--- config.mk ---
export PLATFORM = ihp-sg13g2
export DESIGN_NAME = jtag_tap_dtm
export DESIGN_NICKNAME = d
export VERILOG_FILES = /design/src/rtl/jtag_pkg.sv /design/src/rtl/jtag_tap_fsm.sv /design/src/rtl/jtag_tap_dtm.sv
export SDC_FILE = /design/constraint.sdc
export NUM_CORES = 1
export LEC_CHECK = 0
export BUFFER_PORTS_ARGS = -buffer_cell sg13g2_buf_2
export CAP_MARGIN = 20
export CORE_MARGIN = 20
export CORE_UTILIZATION = 35
export CTS_BUF_LIST = sg13g2_buf_4 sg13g2_buf_8 sg13g2_buf_16
export DETAILED_ROUTE_END_ITERATION = 7
export SETUP_SLACK_MARGIN = 0.5
export SLEW_MARGIN = 20
export SYNTH_ARGS = -nofsm -noshare
export SYNTH_HDL_FRONTEND = slang
export SYNTH_SLANG_ARGS = --single-unit
--- constraint.sdc ---
create_clock -name clock -period 3.2 [get_ports clock]
set_input_delay 0.48 -clock clock [delete_from_list [all_inputs] [get_ports clock]]
set_output_delay 0.48 -clock clock [all_outputs]
set_load 0.02 [all_outputs]
--- src/rtl/jtag_pkg.sv ---
// Shared definitions for the JTAG TAP / debug transport module: TAP states,
// instruction codes and DMI op/status encodings.
package jtag_pkg;

    typedef enum logic [3:0] {
        TAP_RESET,
        TAP_IDLE,
        TAP_SEL_DR,
        TAP_CAP_DR,
        TAP_SHIFT_DR,
        TAP_EXIT1_DR,
        TAP_PAUSE_DR,
        TAP_EXIT2_DR,
        TAP_UPD_DR,
        TAP_SEL_IR,
        TAP_CAP_IR,
        TAP_SHIFT_IR,
        TAP_EXIT1_IR,
        TAP_PAUSE_IR,
        TAP_EXIT2_IR,
        TAP_UPD_IR
    } tap_state_e;

    localparam logic [4:0] IR_IDCODE = 5'h01;
    localparam logic [4:0] IR_DTMCS  = 5'h10;
    localparam logic [4:0] IR_DMI    = 5'h11;
    localparam logic [4:0] IR_BYPASS = 5'h1F;

    localparam logic [1:0] DMI_OP_NOP   = 2'd0;
    localparam logic [1:0] DMI_OP_READ  = 2'd1;
    localparam logic [1:0] DMI_OP_WRITE = 2'd2;

    localparam logic [1:0] DMI_STAT_OK   = 2'd0;
    localparam logic [1:0] DMI_STAT_BUSY = 2'd3;

    function automatic logic is_dmi_op(input logic [1:0] op);
        return (op == DMI_OP_READ) || (op == DMI_OP_WRITE);
    endfunction

endpackage

--- src/rtl/jtag_tap_fsm.sv ---
// IEEE 1149.1 TAP controller state machine, stepped by a detected TCK rise.
module jtag_tap_fsm
    import jtag_pkg::*;
(
    input  logic       clock,
    input  logic       reset,
    input  logic       tck_rise,
    input  logic       tms,
    input  logic       trst,
    output tap_state_e state
);

    tap_state_e state_q, state_d;

    assign state = state_q;

    // Next-state decode; TRST overrides any TCK activity
    always_comb begin
        state_d = state_q;
        if (trst) begin
            state_d = TAP_RESET;
        end else if (tck_rise) begin
            case (state_q)
                TAP_RESET:    state_d = tms ? TAP_RESET    : TAP_IDLE;
                TAP_IDLE:     state_d = tms ? TAP_SEL_DR   : TAP_IDLE;
                TAP_SEL_DR:   state_d = tms ? TAP_SEL_IR   : TAP_CAP_DR;
                TAP_CAP_DR:   state_d = tms ? TAP_EXIT1_DR : TAP_SHIFT_DR;
                TAP_SHIFT_DR: state_d = tms ? TAP_EXIT1_DR : TAP_SHIFT_DR;
                TAP_EXIT1_DR: state_d = tms ? TAP_UPD_DR   : TAP_PAUSE_DR;
                TAP_PAUSE_DR: state_d = tms ? TAP_EXIT2_DR : TAP_PAUSE_DR;
                TAP_EXIT2_DR: state_d = tms ? TAP_UPD_DR   : TAP_SHIFT_DR;
                TAP_UPD_DR:   state_d = tms ? TAP_SEL_DR   : TAP_IDLE;
                TAP_SEL_IR:   state_d = tms ? TAP_RESET    : TAP_CAP_IR;
                TAP_CAP_IR:   state_d = tms ? TAP_EXIT1_IR : TAP_SHIFT_IR;
                TAP_SHIFT_IR: state_d = tms ? TAP_EXIT1_IR : TAP_SHIFT_IR;
                TAP_EXIT1_IR: state_d = tms ? TAP_UPD_IR   : TAP_PAUSE_IR;
                TAP_PAUSE_IR: state_d = tms ? TAP_EXIT2_IR : TAP_PAUSE_IR;
                TAP_EXIT2_IR: state_d = tms ? TAP_UPD_IR   : TAP_SHIFT_IR;
                TAP_UPD_IR:   state_d = tms ? TAP_SEL_DR   : TAP_IDLE;
                default:      state_d = TAP_RESET;
            endcase
        end else begin
            state_d = state_q;
        end
    end

    // State register
    always_ff @(posedge clock) begin
        if (reset) begin
            state_q <= TAP_RESET;
        end else begin
            state_q <= state_d;
        end
    end

endmodule

--- src/rtl/jtag_tap_dtm.sv ---
// JTAG debug transport module: oversampled TAP with IDCODE/DTMCS/DMI/BYPASS
// registers and a valid/ready DMI request port with a single outstanding slot.
module jtag_tap_dtm
    import jtag_pkg::*;
#(
    parameter logic [31:0] IDCODE = 32'h00000001,
    parameter int          ABITS  = 7
) (
    input  logic             clock,
    input  logic             reset,
    input  logic             jtag_TCK,
    input  logic             jtag_TMS,
    input  logic             jtag_TDI,
    input  logic             jtag_TRSTn,
    output logic             jtag_TDO_data,
    output logic             jtag_TDO_driven,
    output logic             dmi_req_valid,
    input  logic             dmi_req_ready,
    output logic [ABITS-1:0] dmi_req_addr,
    output logic [31:0]      dmi_req_data,
    output logic [1:0]       dmi_req_op,
    input  logic             dmi_resp_valid,
    input  logic [31:0]      dmi_resp_data,
    input  logic [1:0]       dmi_resp_op
);

    localparam int DMI_LEN = ABITS + 34;
    localparam int SHW     = (DMI_LEN > 32) ? DMI_LEN : 32;
    localparam int LW      = $clog2(SHW);

    logic             tck_q;
    logic             tck_rise_s, tck_fall_s, trst_s;
    tap_state_e       state_s;
    logic [4:0]       ir_q, ir_d;
    logic [SHW-1:0]   shift_q, shift_d, shifted_s, dr_capture_s;
    logic [LW-1:0]    dr_msb_s, shift_msb_s;
    logic             tdo_data_q, tdo_data_d, tdo_driven_q, tdo_driven_d;
    logic             req_valid_q, req_valid_d, pending_q, pending_d, busy_q, busy_d;
    logic [31:0]      resp_data_q, resp_data_d, req_data_q, req_data_d;
    logic [ABITS-1:0] addr_q, addr_d;
    logic [1:0]       req_op_q, req_op_d, stat_s;
    logic             handshake_s, resp_take_s;

    assign tck_rise_s = jtag_TCK & ~tck_q;
    assign tck_fall_s = ~jtag_TCK & tck_q;
    assign trst_s     = ~jtag_TRSTn;
    assign stat_s     = busy_q ? DMI_STAT_BUSY : DMI_STAT_OK;

    jtag_tap_fsm u_fsm (
        .clock    (clock),
        .reset    (reset),
        .tck_rise (tck_rise_s),
        .tms      (jtag_TMS),
        .trst     (trst_s),
        .state    (state_s)
    );

    // Data register selection: capture value and chain MSB position
    always_comb begin
        dr_capture_s = {SHW{1'b0}};
        dr_msb_s     = LW'(0);
        case (ir_q)
            IR_IDCODE: begin
                dr_capture_s = SHW'(IDCODE);
                dr_msb_s     = LW'(31);
            end
            IR_DTMCS: begin
                dr_capture_s = SHW'({14'd0, 1'b0, 1'b0, 1'b0, 3'd1, stat_s, 6'(ABITS), 4'd1});
                dr_msb_s     = LW'(31);
            end
            IR_DMI: begin
                dr_capture_s = SHW'({addr_q, resp_data_q, stat_s});
                dr_msb_s     = LW'(DMI_LEN - 1);
            end
            default: begin
                dr_capture_s = {SHW{1'b0}};
                dr_msb_s     = LW'(0);
            end
        endcase
        shift_msb_s = (state_s == TAP_SHIFT_IR) ? LW'(4) : dr_msb_s;
        shifted_s   = {1'b0, shift_q[SHW-1:1]};
        shifted_s[shift_msb_s] = jtag_TDI;
    end

    // DMI handshake/response tracking, then TAP register actions on TCK edges
    always_comb begin
        handshake_s  = req_valid_q & dmi_req_ready;
        resp_take_s  = pending_q & dmi_resp_valid;
        req_valid_d  = handshake_s ? 1'b0 : req_valid_q;
        pending_d    = (pending_q & ~resp_take_s) | handshake_s;
        busy_d       = busy_q | (resp_take_s & (dmi_resp_op != DMI_OP_NOP));
        resp_data_d  = resp_take_s ? dmi_resp_data : resp_data_q;
        addr_d       = addr_q;
        req_data_d   = req_data_q;
        req_op_d     = req_op_q;
        ir_d         = ir_q;
        shift_d      = shift_q;
        tdo_data_d   = tdo_data_q;
        tdo_driven_d = tdo_driven_q;

        if (tck_rise_s) begin
            case (state_s)
                TAP_CAP_IR:   shift_d = SHW'(5'b00001);
                TAP_SHIFT_IR: shift_d = shifted_s;
                TAP_UPD_IR:   ir_d    = shift_q[4:0];
                TAP_CAP_DR:   shift_d = dr_capture_s;
                TAP_SHIFT_DR: shift_d = shifted_s;
                TAP_UPD_DR: begin
                    case (ir_q)
                        IR_DMI: begin
                            if (is_dmi_op(shift_q[1:0]) && !req_valid_q && !pending_q && !busy_q) begin
                                addr_d      = shift_q[DMI_LEN-1:34];
                                req_data_d  = shift_q[33:2];
                                req_op_d    = shift_q[1:0];
                                req_valid_d = 1'b1;
                            end else begin
                                busy_d = busy_d | is_dmi_op(shift_q[1:0]);
                            end
                        end
                        IR_DTMCS: begin
                            busy_d      = (shift_q[16] | shift_q[17]) ? 1'b0 : busy_d;
                            pending_d   = shift_q[17] ? 1'b0 : pending_d;
                            req_valid_d = shift_q[17] ? 1'b0 : req_valid_d;
                        end
                        default: ir_d = ir_q;
                    endcase
                end
                default: shift_d = shift_q;
            endcase
        end else begin
            shift_d = shift_q;
        end

        ir_d = (trst_s || (state_s == TAP_RESET)) ? IR_IDCODE : ir_d;

        if (trst_s) begin
            tdo_data_d   = 1'b0;
            tdo_driven_d = 1'b0;
        end else if (tck_fall_s) begin
            tdo_driven_d = (state_s == TAP_SHIFT_IR) || (state_s == TAP_SHIFT_DR);
            tdo_data_d   = tdo_driven_d & shift_q[0];
        end else begin
            tdo_data_d   = tdo_data_q;
        end
    end

    // Register bank; reset abandons any in-flight DMI transaction
    always_ff @(posedge clock) begin
        if (reset) begin
            tck_q        <= 1'b0;
            ir_q         <= IR_IDCODE;
            shift_q      <= {SHW{1'b0}};
            tdo_data_q   <= 1'b0;
            tdo_driven_q <= 1'b0;
            req_valid_q  <= 1'b0;
            pending_q    <= 1'b0;
            busy_q       <= 1'b0;
            resp_data_q  <= 32'd0;
            addr_q       <= {ABITS{1'b0}};
            req_data_q   <= 32'd0;
            req_op_q     <= DMI_OP_NOP;
        end else begin
            tck_q        <= jtag_TCK;
            ir_q         <= ir_d;
            shift_q      <= shift_d;
            tdo_data_q   <= tdo_data_d;
            tdo_driven_q <= tdo_driven_d;
            req_valid_q  <= req_valid_d;
            pending_q    <= pending_d;
            busy_q       <= busy_d;
            resp_data_q  <= resp_data_d;
            addr_q       <= addr_d;
            req_data_q   <= req_data_d;
            req_op_q     <= req_op_d;
        end
    end

    assign jtag_TDO_data   = tdo_data_q;
    assign jtag_TDO_driven = tdo_driven_q;
    assign dmi_req_valid   = req_valid_q;
    assign dmi_req_addr    = addr_q;
    assign dmi_req_data    = req_data_q;
    assign dmi_req_op      = req_op_q;

endmodule

==> results of run 1 <==
==> worst max-delay path, delay by kind of cell (launching register included) <==
family	cells	cell delay [ns]
AND/OR/NAND/NOR	4	1.10
buffers and inverters	2	0.41
flip-flops	1	0.26
AO/OA/AOI/OAI	1	0.12
==> sequential cells by signal, summed over array words and instances (netlist names) <==
register	flops
dmi_req_data	32
u_fsm.state	4
dmi_req_addr	7
jtag_TDO_driven	1
dmi_req_valid	1
dmi_req_op	2
shift_q	41
ir_q	5
jtag_TDO_data	1
pending_q	1
busy_q	1
resp_data_q	32
tck_q	1
==> report_power, final <==
group | internal (mW) | switching [mW]
clock network | 1.48 | 0.595
registers | 2.19 | 0.00106
logic | 0.0220 | 0.0503
total | 3.69 | 0.647
==> Yosys cell counts <==
cell             instances
sg13g2_or2_2             1
sg13g2_or4_1             1
sg13g2_nand2_1         118
sg13g2_a21o_1            4
sg13g2_nor2_1           49
sg13g2_nand4_1           2
sg13g2_buf_4             3
sg13g2_dfrbpq_1        129
sg13g2_and2_1            9
sg13g2_a22oi_1           8
sg13g2_buf_2             9
sg13g2_inv_1            11
sg13g2_buf_1            34
sg13g2_xor2_1            2
sg13g2_or3_1             2
sg13g2_a21oi_2          40
sg13g2_nand3b_1          2
sg13g2_inv_2             1
sg13g2_nor2_2            1
sg13g2_or2_1             3
sg13g2_or4_2             1
sg13g2_a221oi_1         45
sg13g2_buf_16            1
sg13g2_buf_8            11
sg13g2_tiehi             1
sg13g2_nand2b_1          9
sg13g2_mux2_1            3
sg13g2_nor4_2            2
sg13g2_nor2b_2           1
sg13g2_xnor2_1           3
sg13g2_nor2b_1           6
sg13g2_a21oi_1          41
sg13g2_nand3_1           4
sg13g2_nand2_2          40
sg13g2_o21ai_1          15
sg13g2_nor3_1           46
==> worst paths after layout <==
check	to	slack, ns
setup / recovery	shift_q[20]	1.15
hold / removal	tck_q	0.23
setup reg to reg	shift_q[20]	1.15
hold reg to reg	dmi_req_data[0]	0.29
==> per-stage QoR <==
stage               hold slack, ns  util, %  instance area (um^2)
floorplan                   0.2755        -                 12530
global placement            0.2876    40.59                 13120
detailed placement          0.2915    40.59                 13120
CTS                         0.2141    45.26                 14630
global route                0.1560    45.26                 14630
finish                      0.2269    45.26                 14630
==> kinds of logic (layout without fill, tap and decap cells) <==
family | Yosys count | after routing | share of synthesized area, %
and+or+nand+nor | 297 | 297 | 21.78
AOI/OAI and AO/OA | 153 | 153 | 16.20
DFF | 129 | 129 | 54.46
buffers and inverters | 70 | 214 | 6.410
xor gates and xnor gates | 5 | 5 | 0.6254
muxes | 3 | 3 | 0.4691
other | 1 | 129 | 0.06254
==> layer usage <==
layer	vias to the layer above	part of all wire, %	GRT usage (%)
Metal5	-	0	0
Metal4	0	1.8	0.01797
Metal3	74	45	10.51
Metal2	2226	53	15.18
Metal1	2801	-	-
==> final cells by class <==
class	instances	area share (%)
inverter	12	0.4589
tie	129	6.400
clock buffer	49	10.28
timing repair buffer	152	8.621
sequential	129	43.20
clock inverter	1	0.03721
multi-input combinational	458	31.00
==> impl_summary.log, run 1 <==
[metrics] Sequential Area: approximately 6300 um^2
[metrics] clock tree root driver cell: sg13g2_buf_8
[metrics] yosys synthesis warning count: 1
[metrics] initial antenna violation count: 0
[metrics] per-cell via count in the routed design: 5.485
[metrics] sequential fraction of the synthesis area: a little over half
[metrics] number of max-fanout violations in the final report: 1
[metrics] Final Cycle Share: between 60% and 70%
[metrics] Die Ht: 222.1 um
[metrics] max-cap check violation count: 0
[metrics] required time reported for the critical path endpoint: 3.43 ns
[metrics] vias in the first global route: about 5500
[metrics] post-synthesis cell type with the largest combined area: sg13g2_dfrbpq_1
[metrics] clock tree buffer depth: 3
[metrics] Horiz. Die Dim: 222.1 um
[metrics] wire length per cell: roughly 24 um
[metrics] effective utilization at floorplan: 35.91%
[metrics] length in cells of the worst reg-to-reg path: 7
[metrics] Unique masters post-synth: 36
[metrics] largest net degree at the start of global routing: 17
[metrics] n_taps: 0
[metrics] insertion delay of the later-clocked pin in the worst-skew pair: about 0.38 ns
[metrics] Filler cells: approximately 2000
[metrics] Layout Area Growth over Synthesis: 26.05%
[metrics] failing checks: max-fanout violations
[metrics] area of the core region: around 32000 um^2
[metrics] Metal3 wire length: 10290 um
[metrics] largest voltage drop on the vdd net: roughly 6.4 mV
[metrics] synthesized netlist cell count: roughly 660
[metrics] most area-consuming cells after synthesis: sg13g2_dfrbpq_1, sg13g2_nand2_1, sg13g2_a221oi_1, sg13g2_a21oi_2, sg13g2_nand2_2
[metrics] min Tclk post-route: roughly 2 ns
[metrics] final-report hold violation count: 0
[metrics] ports placed on the boundary: 86
[metrics] number of hold buffers added after CTS: 0
[metrics] HPWL Detailed: approximately 17000 um
[metrics] wire length reported by the detailed router: about 23000 um
[metrics] Highest Clock Rate: between 0.4 and 0.5 GHz
[metrics] max-slew violations: 0
[metrics] flops & latches, synth: approximately 130
[metrics] power density of the placed cells: between 200 and 300 nW/um^2
[metrics] proportion of netlist area held by the largest area contributor: a little over half
[metrics] Final Wtd Congestion: 0.5076
[metrics] Setup TNS: 0 ns
[metrics] count of placed standard cells in the final layout, fillers left out: a little over 900
[metrics] Detail Route Metal4 WL: 415 um
[metrics] number of antenna repair diodes: 0
[metrics] type of the setup path with the least slack: reg -> reg
[metrics] signal arrival time at the worst endpoint: ~2.3 ns
[metrics] Pre-antenna DRT Iters: 4
[metrics] placed cells: 880
[metrics] clock tree from TritonCTS: done
[metrics] timing startpoint of the critical path: u_fsm.state[2]
[metrics] P_leak: roughly 1200 nW
[metrics] largest incremental delay on the critical path: 0.40 ns
[metrics] clock-pin slew reported for the worst setup and hold paths after clock tree synthesis: approximately 0.02 ns
[metrics] DRT iter0 DRCs: 248
[metrics] setup slack after layout: about 1.2 ns
[metrics] I/O Buffers: 85
[metrics] worst clock skew: ~0.018 ns
[metrics] type of destination of the critical path: flip-flop
[metrics] master of the slowest instance on the critical path: sg13g2_nor4_2
[metrics] remaining global-route overflow: 0
[metrics] Placement Rows: 47
[metrics] Die Area: around 50000 um^2
[metrics] class of the tightest hold or removal check: in -> reg
[metrics] worst slew slack as a fraction of its limit: about 80%
[metrics] most used cells in the layout excluding fill and tap cells: sg13g2_dfrbpq_1, sg13g2_tiehi, sg13g2_nand2_1, sg13g2_buf_2, sg13g2_buf_1
[metrics] fraction of final layout cells with drive strength greater than 1: roughly a quarter
[metrics] number of cells on the worst hold path: 2
[metrics] cell chain of the critical path: nand3b_1 -> nor4_2 -> and2_1 -> buf_1 -> buf_1 -> a221oi_1 -> nor3_1
[metrics] GR Util All Layers: under 10%
[metrics] total number of nets in the final design: just under 1000
[metrics] Post-CTS Setup Repair Bufs: 0
[metrics] area used by multi-input combinational logic: 4534 um^2
[metrics] hold path start: reset
[metrics] pre-CTS setup slack: ~0.95 ns
[metrics] wire length the detailed router placed on Metal2: roughly 12000 um
[metrics] number of endpoints failing setup at the final stage: 0
[metrics] actual transition at the worst max-transition pin: 0.4419 ns
[metrics] number of gates resized after CTS: 0
[metrics] TritonCTS Sinks: around 130
[metrics] final antenna-violating net count: 0
[metrics] overall via count from detail_route: ~5100
[metrics] unrepaired setup endpoints after global routing: no
[metrics] kind of launch point of the worst setup path: flip-flop
[metrics] Cell Area, Synth: 11600 um^2
[metrics] H-Tree Depth: 5
[metrics] Most common cell on crit path: sg13g2_buf_1
[metrics] TritonCTS Buffers: just under 50
[metrics] first-pass GRT wire length: 35450 um
[metrics] power after layout: around 4.3 mW
[metrics] maximum fanout along the worst path: 8
[metrics] Reg2Reg Launch Point: u_fsm.state[2]
[metrics] number of remaining DRC errors: 0
[metrics] status: finished with violations
[metrics] synthesized area per cell: approximately 18 um^2
Power figures use the tool's default switching activity.
==> run 2, diff against run 1 <==
- clock period: 3.2 -> 1.9 ns (I/O delays scaled with it)
==> run 2 against run 1 <==
  * Combinational power grew 70%
  * Critical path type unchanged
  * Highest routed layer unchanged
  * Global-route usage grew 0.085 points
  * First-iteration DRC count shrank 4.0%
  * Critical path depth is the same
  * The flow still finishes with violations (max-fanout violations)
  * Largest power group unchanged
  * Fmax grew 54%
==> impl_summary.log, run 2 (same netlist as run 1, synthesis figures left out) <==
[metrics] P_leak: between 1000 and 1500 nW
[metrics] ports placed on the boundary: 86
[metrics] wire length per cell: approximately 24 um
[metrics] Die Area: about 50000 um^2
[metrics] Most common cell on crit path: sg13g2_buf_2
[metrics] area of the core region: 32320 um^2
[metrics] kind of launch point of the worst setup path: flip-flop
[metrics] length in cells of the worst reg-to-reg path: 7
[metrics] remaining global-route overflow: 0
[metrics] signal arrival time at the worst endpoint: around 1.6 ns
[metrics] clock tree root driver cell: sg13g2_buf_8
[metrics] H-Tree Depth: 5
[metrics] most used cells in the layout excluding fill and tap cells: sg13g2_tiehi, sg13g2_dfrbpq_1, sg13g2_nand2_1, sg13g2_buf_2, sg13g2_buf_1
[metrics] number of max-fanout violations in the final report: 1
[metrics] fraction of final layout cells with drive strength greater than 1: between 20% and 30%
[metrics] Final Core Density: a little under half
[metrics] type of destination of the critical path: flip-flop
[metrics] unrepaired setup endpoints after global routing: yes
[metrics] final-report hold violation count: 0
[metrics] timing startpoint of the critical path: u_fsm.state[3]
[metrics] master of the slowest instance on the critical path: sg13g2_dfrbpq_1
[metrics] number of flip-flops under the largest register name: between 40 and 50
[metrics] power density of the placed cells: a little under 500 nW/um^2
[metrics] initial antenna violation count: 0
[metrics] Pre-antenna DRT Iters: 4
[metrics] Reg2Reg Launch Point: u_fsm.state[3]
[metrics] actual transition at the worst max-transition pin: approximately 0.27 ns
[metrics] min Tclk post-route: roughly 1.3 ns
[metrics] class of the tightest hold or removal check: in -> reg
[metrics] Setup TNS: 0 ns
[metrics] per-cell via count in the routed design: around 5.4
[metrics] final antenna-violating net count: 0
[metrics] n_taps: 0
[metrics] Endpoint, Worst Hold: resp_data_q[12]
[metrics] max-cap check violation count: 0
[metrics] required time reported for the critical path endpoint: roughly 2.1 ns
[metrics] TritonCTS Buffers: just under 50
[metrics] cell chain of the critical path: buf_2 -> nor4_2 -> and2_2 -> buf_4 -> buf_2 -> a221oi_1 -> nor3_1
[metrics] worst slew slack as a fraction of its limit: about 89%
[metrics] Die Ht: about 220 um
[metrics] GR Util All Layers: 6.392%
[metrics] Final Cycle Share: roughly 70%
[metrics] maximum fanout along the worst path: 8
[metrics] Layout Area Growth over Synthesis: 28.96%
[metrics] Highest Clock Rate: approximately 0.75 GHz
[metrics] clock tree from TritonCTS: done
[metrics] Final Wtd Congestion: between 0.5 and 0.6
[metrics] number of antenna repair diodes: 0
[metrics] I/O Buffers: 85
[metrics] number of cells on the worst hold path: 3
[metrics] delay-heaviest family, CP: simple AND/OR/NAND/NOR gates
[metrics] effective utilization at floorplan: a little over a third
[metrics] cell area reported after detailed placement: approximately 13000 um^2
[metrics] Placement Rows: 47
[metrics] most common cell after layout, fill and taps aside: sg13g2_tiehi
[metrics] DRT iter0 DRCs: around 240
[metrics] status: finished with violations
[metrics] top register by number of flip-flops: shift_q
[metrics] FF-to-FF End: shift_q[38]
[metrics] largest net degree at the start of global routing: 17
[metrics] Horiz. Die Dim: between 200 and 250 um
[metrics] first-pass GRT wire length: between 30000 and 40000 um
[metrics] vias in the first global route: 5513
[metrics] TritonCTS Sinks: 129
[metrics] insertion delay of the later-clocked pin in the worst-skew pair: 0.37 ns
[metrics] largest incremental delay on the critical path: 0.21 ns
[metrics] clock-pin slew reported for the worst setup and hold paths after clock tree synthesis: approximately 0.03 ns
[metrics] max-slew violations: 0
[metrics] number of endpoints failing setup at the final stage: 0
[metrics] number of remaining DRC errors: 0
[metrics] reg-to-reg setup timing slack: 0.57 ns
[metrics] cell area after layout: roughly 15000 um^2
[metrics] type of the setup path with the least slack: reg -> reg
[metrics] failing checks: max-fanout violations
[metrics] hold path start: dmi_resp_data[12]
[metrics] worst clock skew: between 0.005 and 0.006 ns
[metrics] HPWL Detailed: approximately 18000 um
[metrics] overall via count from detail_route: around 5200
[metrics] clock tree buffer depth: 3
[metrics] largest voltage drop on the vdd net: just over 10 mV
[metrics] total number of nets in the final design: 996
[metrics] wire length reported by the detailed router: 22960 um
[metrics] buffers plus inverters on the worst setup path: 3
==> run 2: cell types whose count changed in the layout (fill, tap and decap cells not counted), sizes merged <==
cell / previous run / this run
buf: 201 / 224
==> run 2: how the worst max path moves through the flow <==
stage                  endpoint  cells after the start
2_1_floorplan   dmi_req_data[0]                      7
3_3_place_gp   dmi_req_data[30]                      8
3_5_place_dp   dmi_req_data[26]                      8
4_1_cts             shift_q[23]                      8
5_1_grt             shift_q[23]                      6
6_report            shift_q[38]                      7
==> run 2: area by class of cell <==
class                   count  area, um^2
flip-flops and latches    129        6325
clock inverters             1       5.443
tie cells                 129       936.2
multi-input cells         458        4549
inverters                  12       68.95
repair buffers            175        1577
fillers                  1939       17350
clock buffers              49        1504
==> run 2: through the flow <==
step	power, mW	hold slack, ns	std cells	setup slack [ns]
floorplan	3.788	0.2755	786	0.4962
global placement	3.829	0.2893	889	0.2617
detailed placement	3.829	0.2913	889	0.1985
CTS	7.327	0.06310	942	0.5017
global route	7.497	0.05432	953	0.4800
finish	7.292	0.08793	953	0.5735
==> run 2: repair_timing <==
item / 4_1_cts / 5_1_grt
hold buffers: 0 / 0
endpoints found under the hold margin: 0 / 0
cloned: 0 / 0
endpoints found under the setup margin: 78 / 77
pin swaps: 4 / 6
gates resized for setup: 9 / 18
setup buffers: 3 / 11
==> run 2: report_power, final <==
group / switching (mW) / internal, mW / total [mW]
registers: 0.00204 / 3.68 / 3.68
clock network: 0.992 / 2.49 / 3.48
logic: 0.0842 / 0.0387 / 0.123
==> run 2: worst min-delay path: stages <==
cell            delay [ns]
sg13g2_buf_2          0.06
sg13g2_nand2_1        0.03
sg13g2_a21oi_1        0.04
==> run 2: per-layer routing <==
| layer | routed length [um] | vias to the layer above | track usage (%) | share of wire (%) |
|---|---|---|---|---|
| Metal2 | 12230 | 2267 | 15.46 | 53 |
| Metal5 | 0 | - | 0 | 0 |
| Metal1 | - | 2847 | - | - |
| Metal3 | 10450 | 64 | 10.60 | 46 |
| Metal4 | 278 | 0 | 0 | 1.2 |
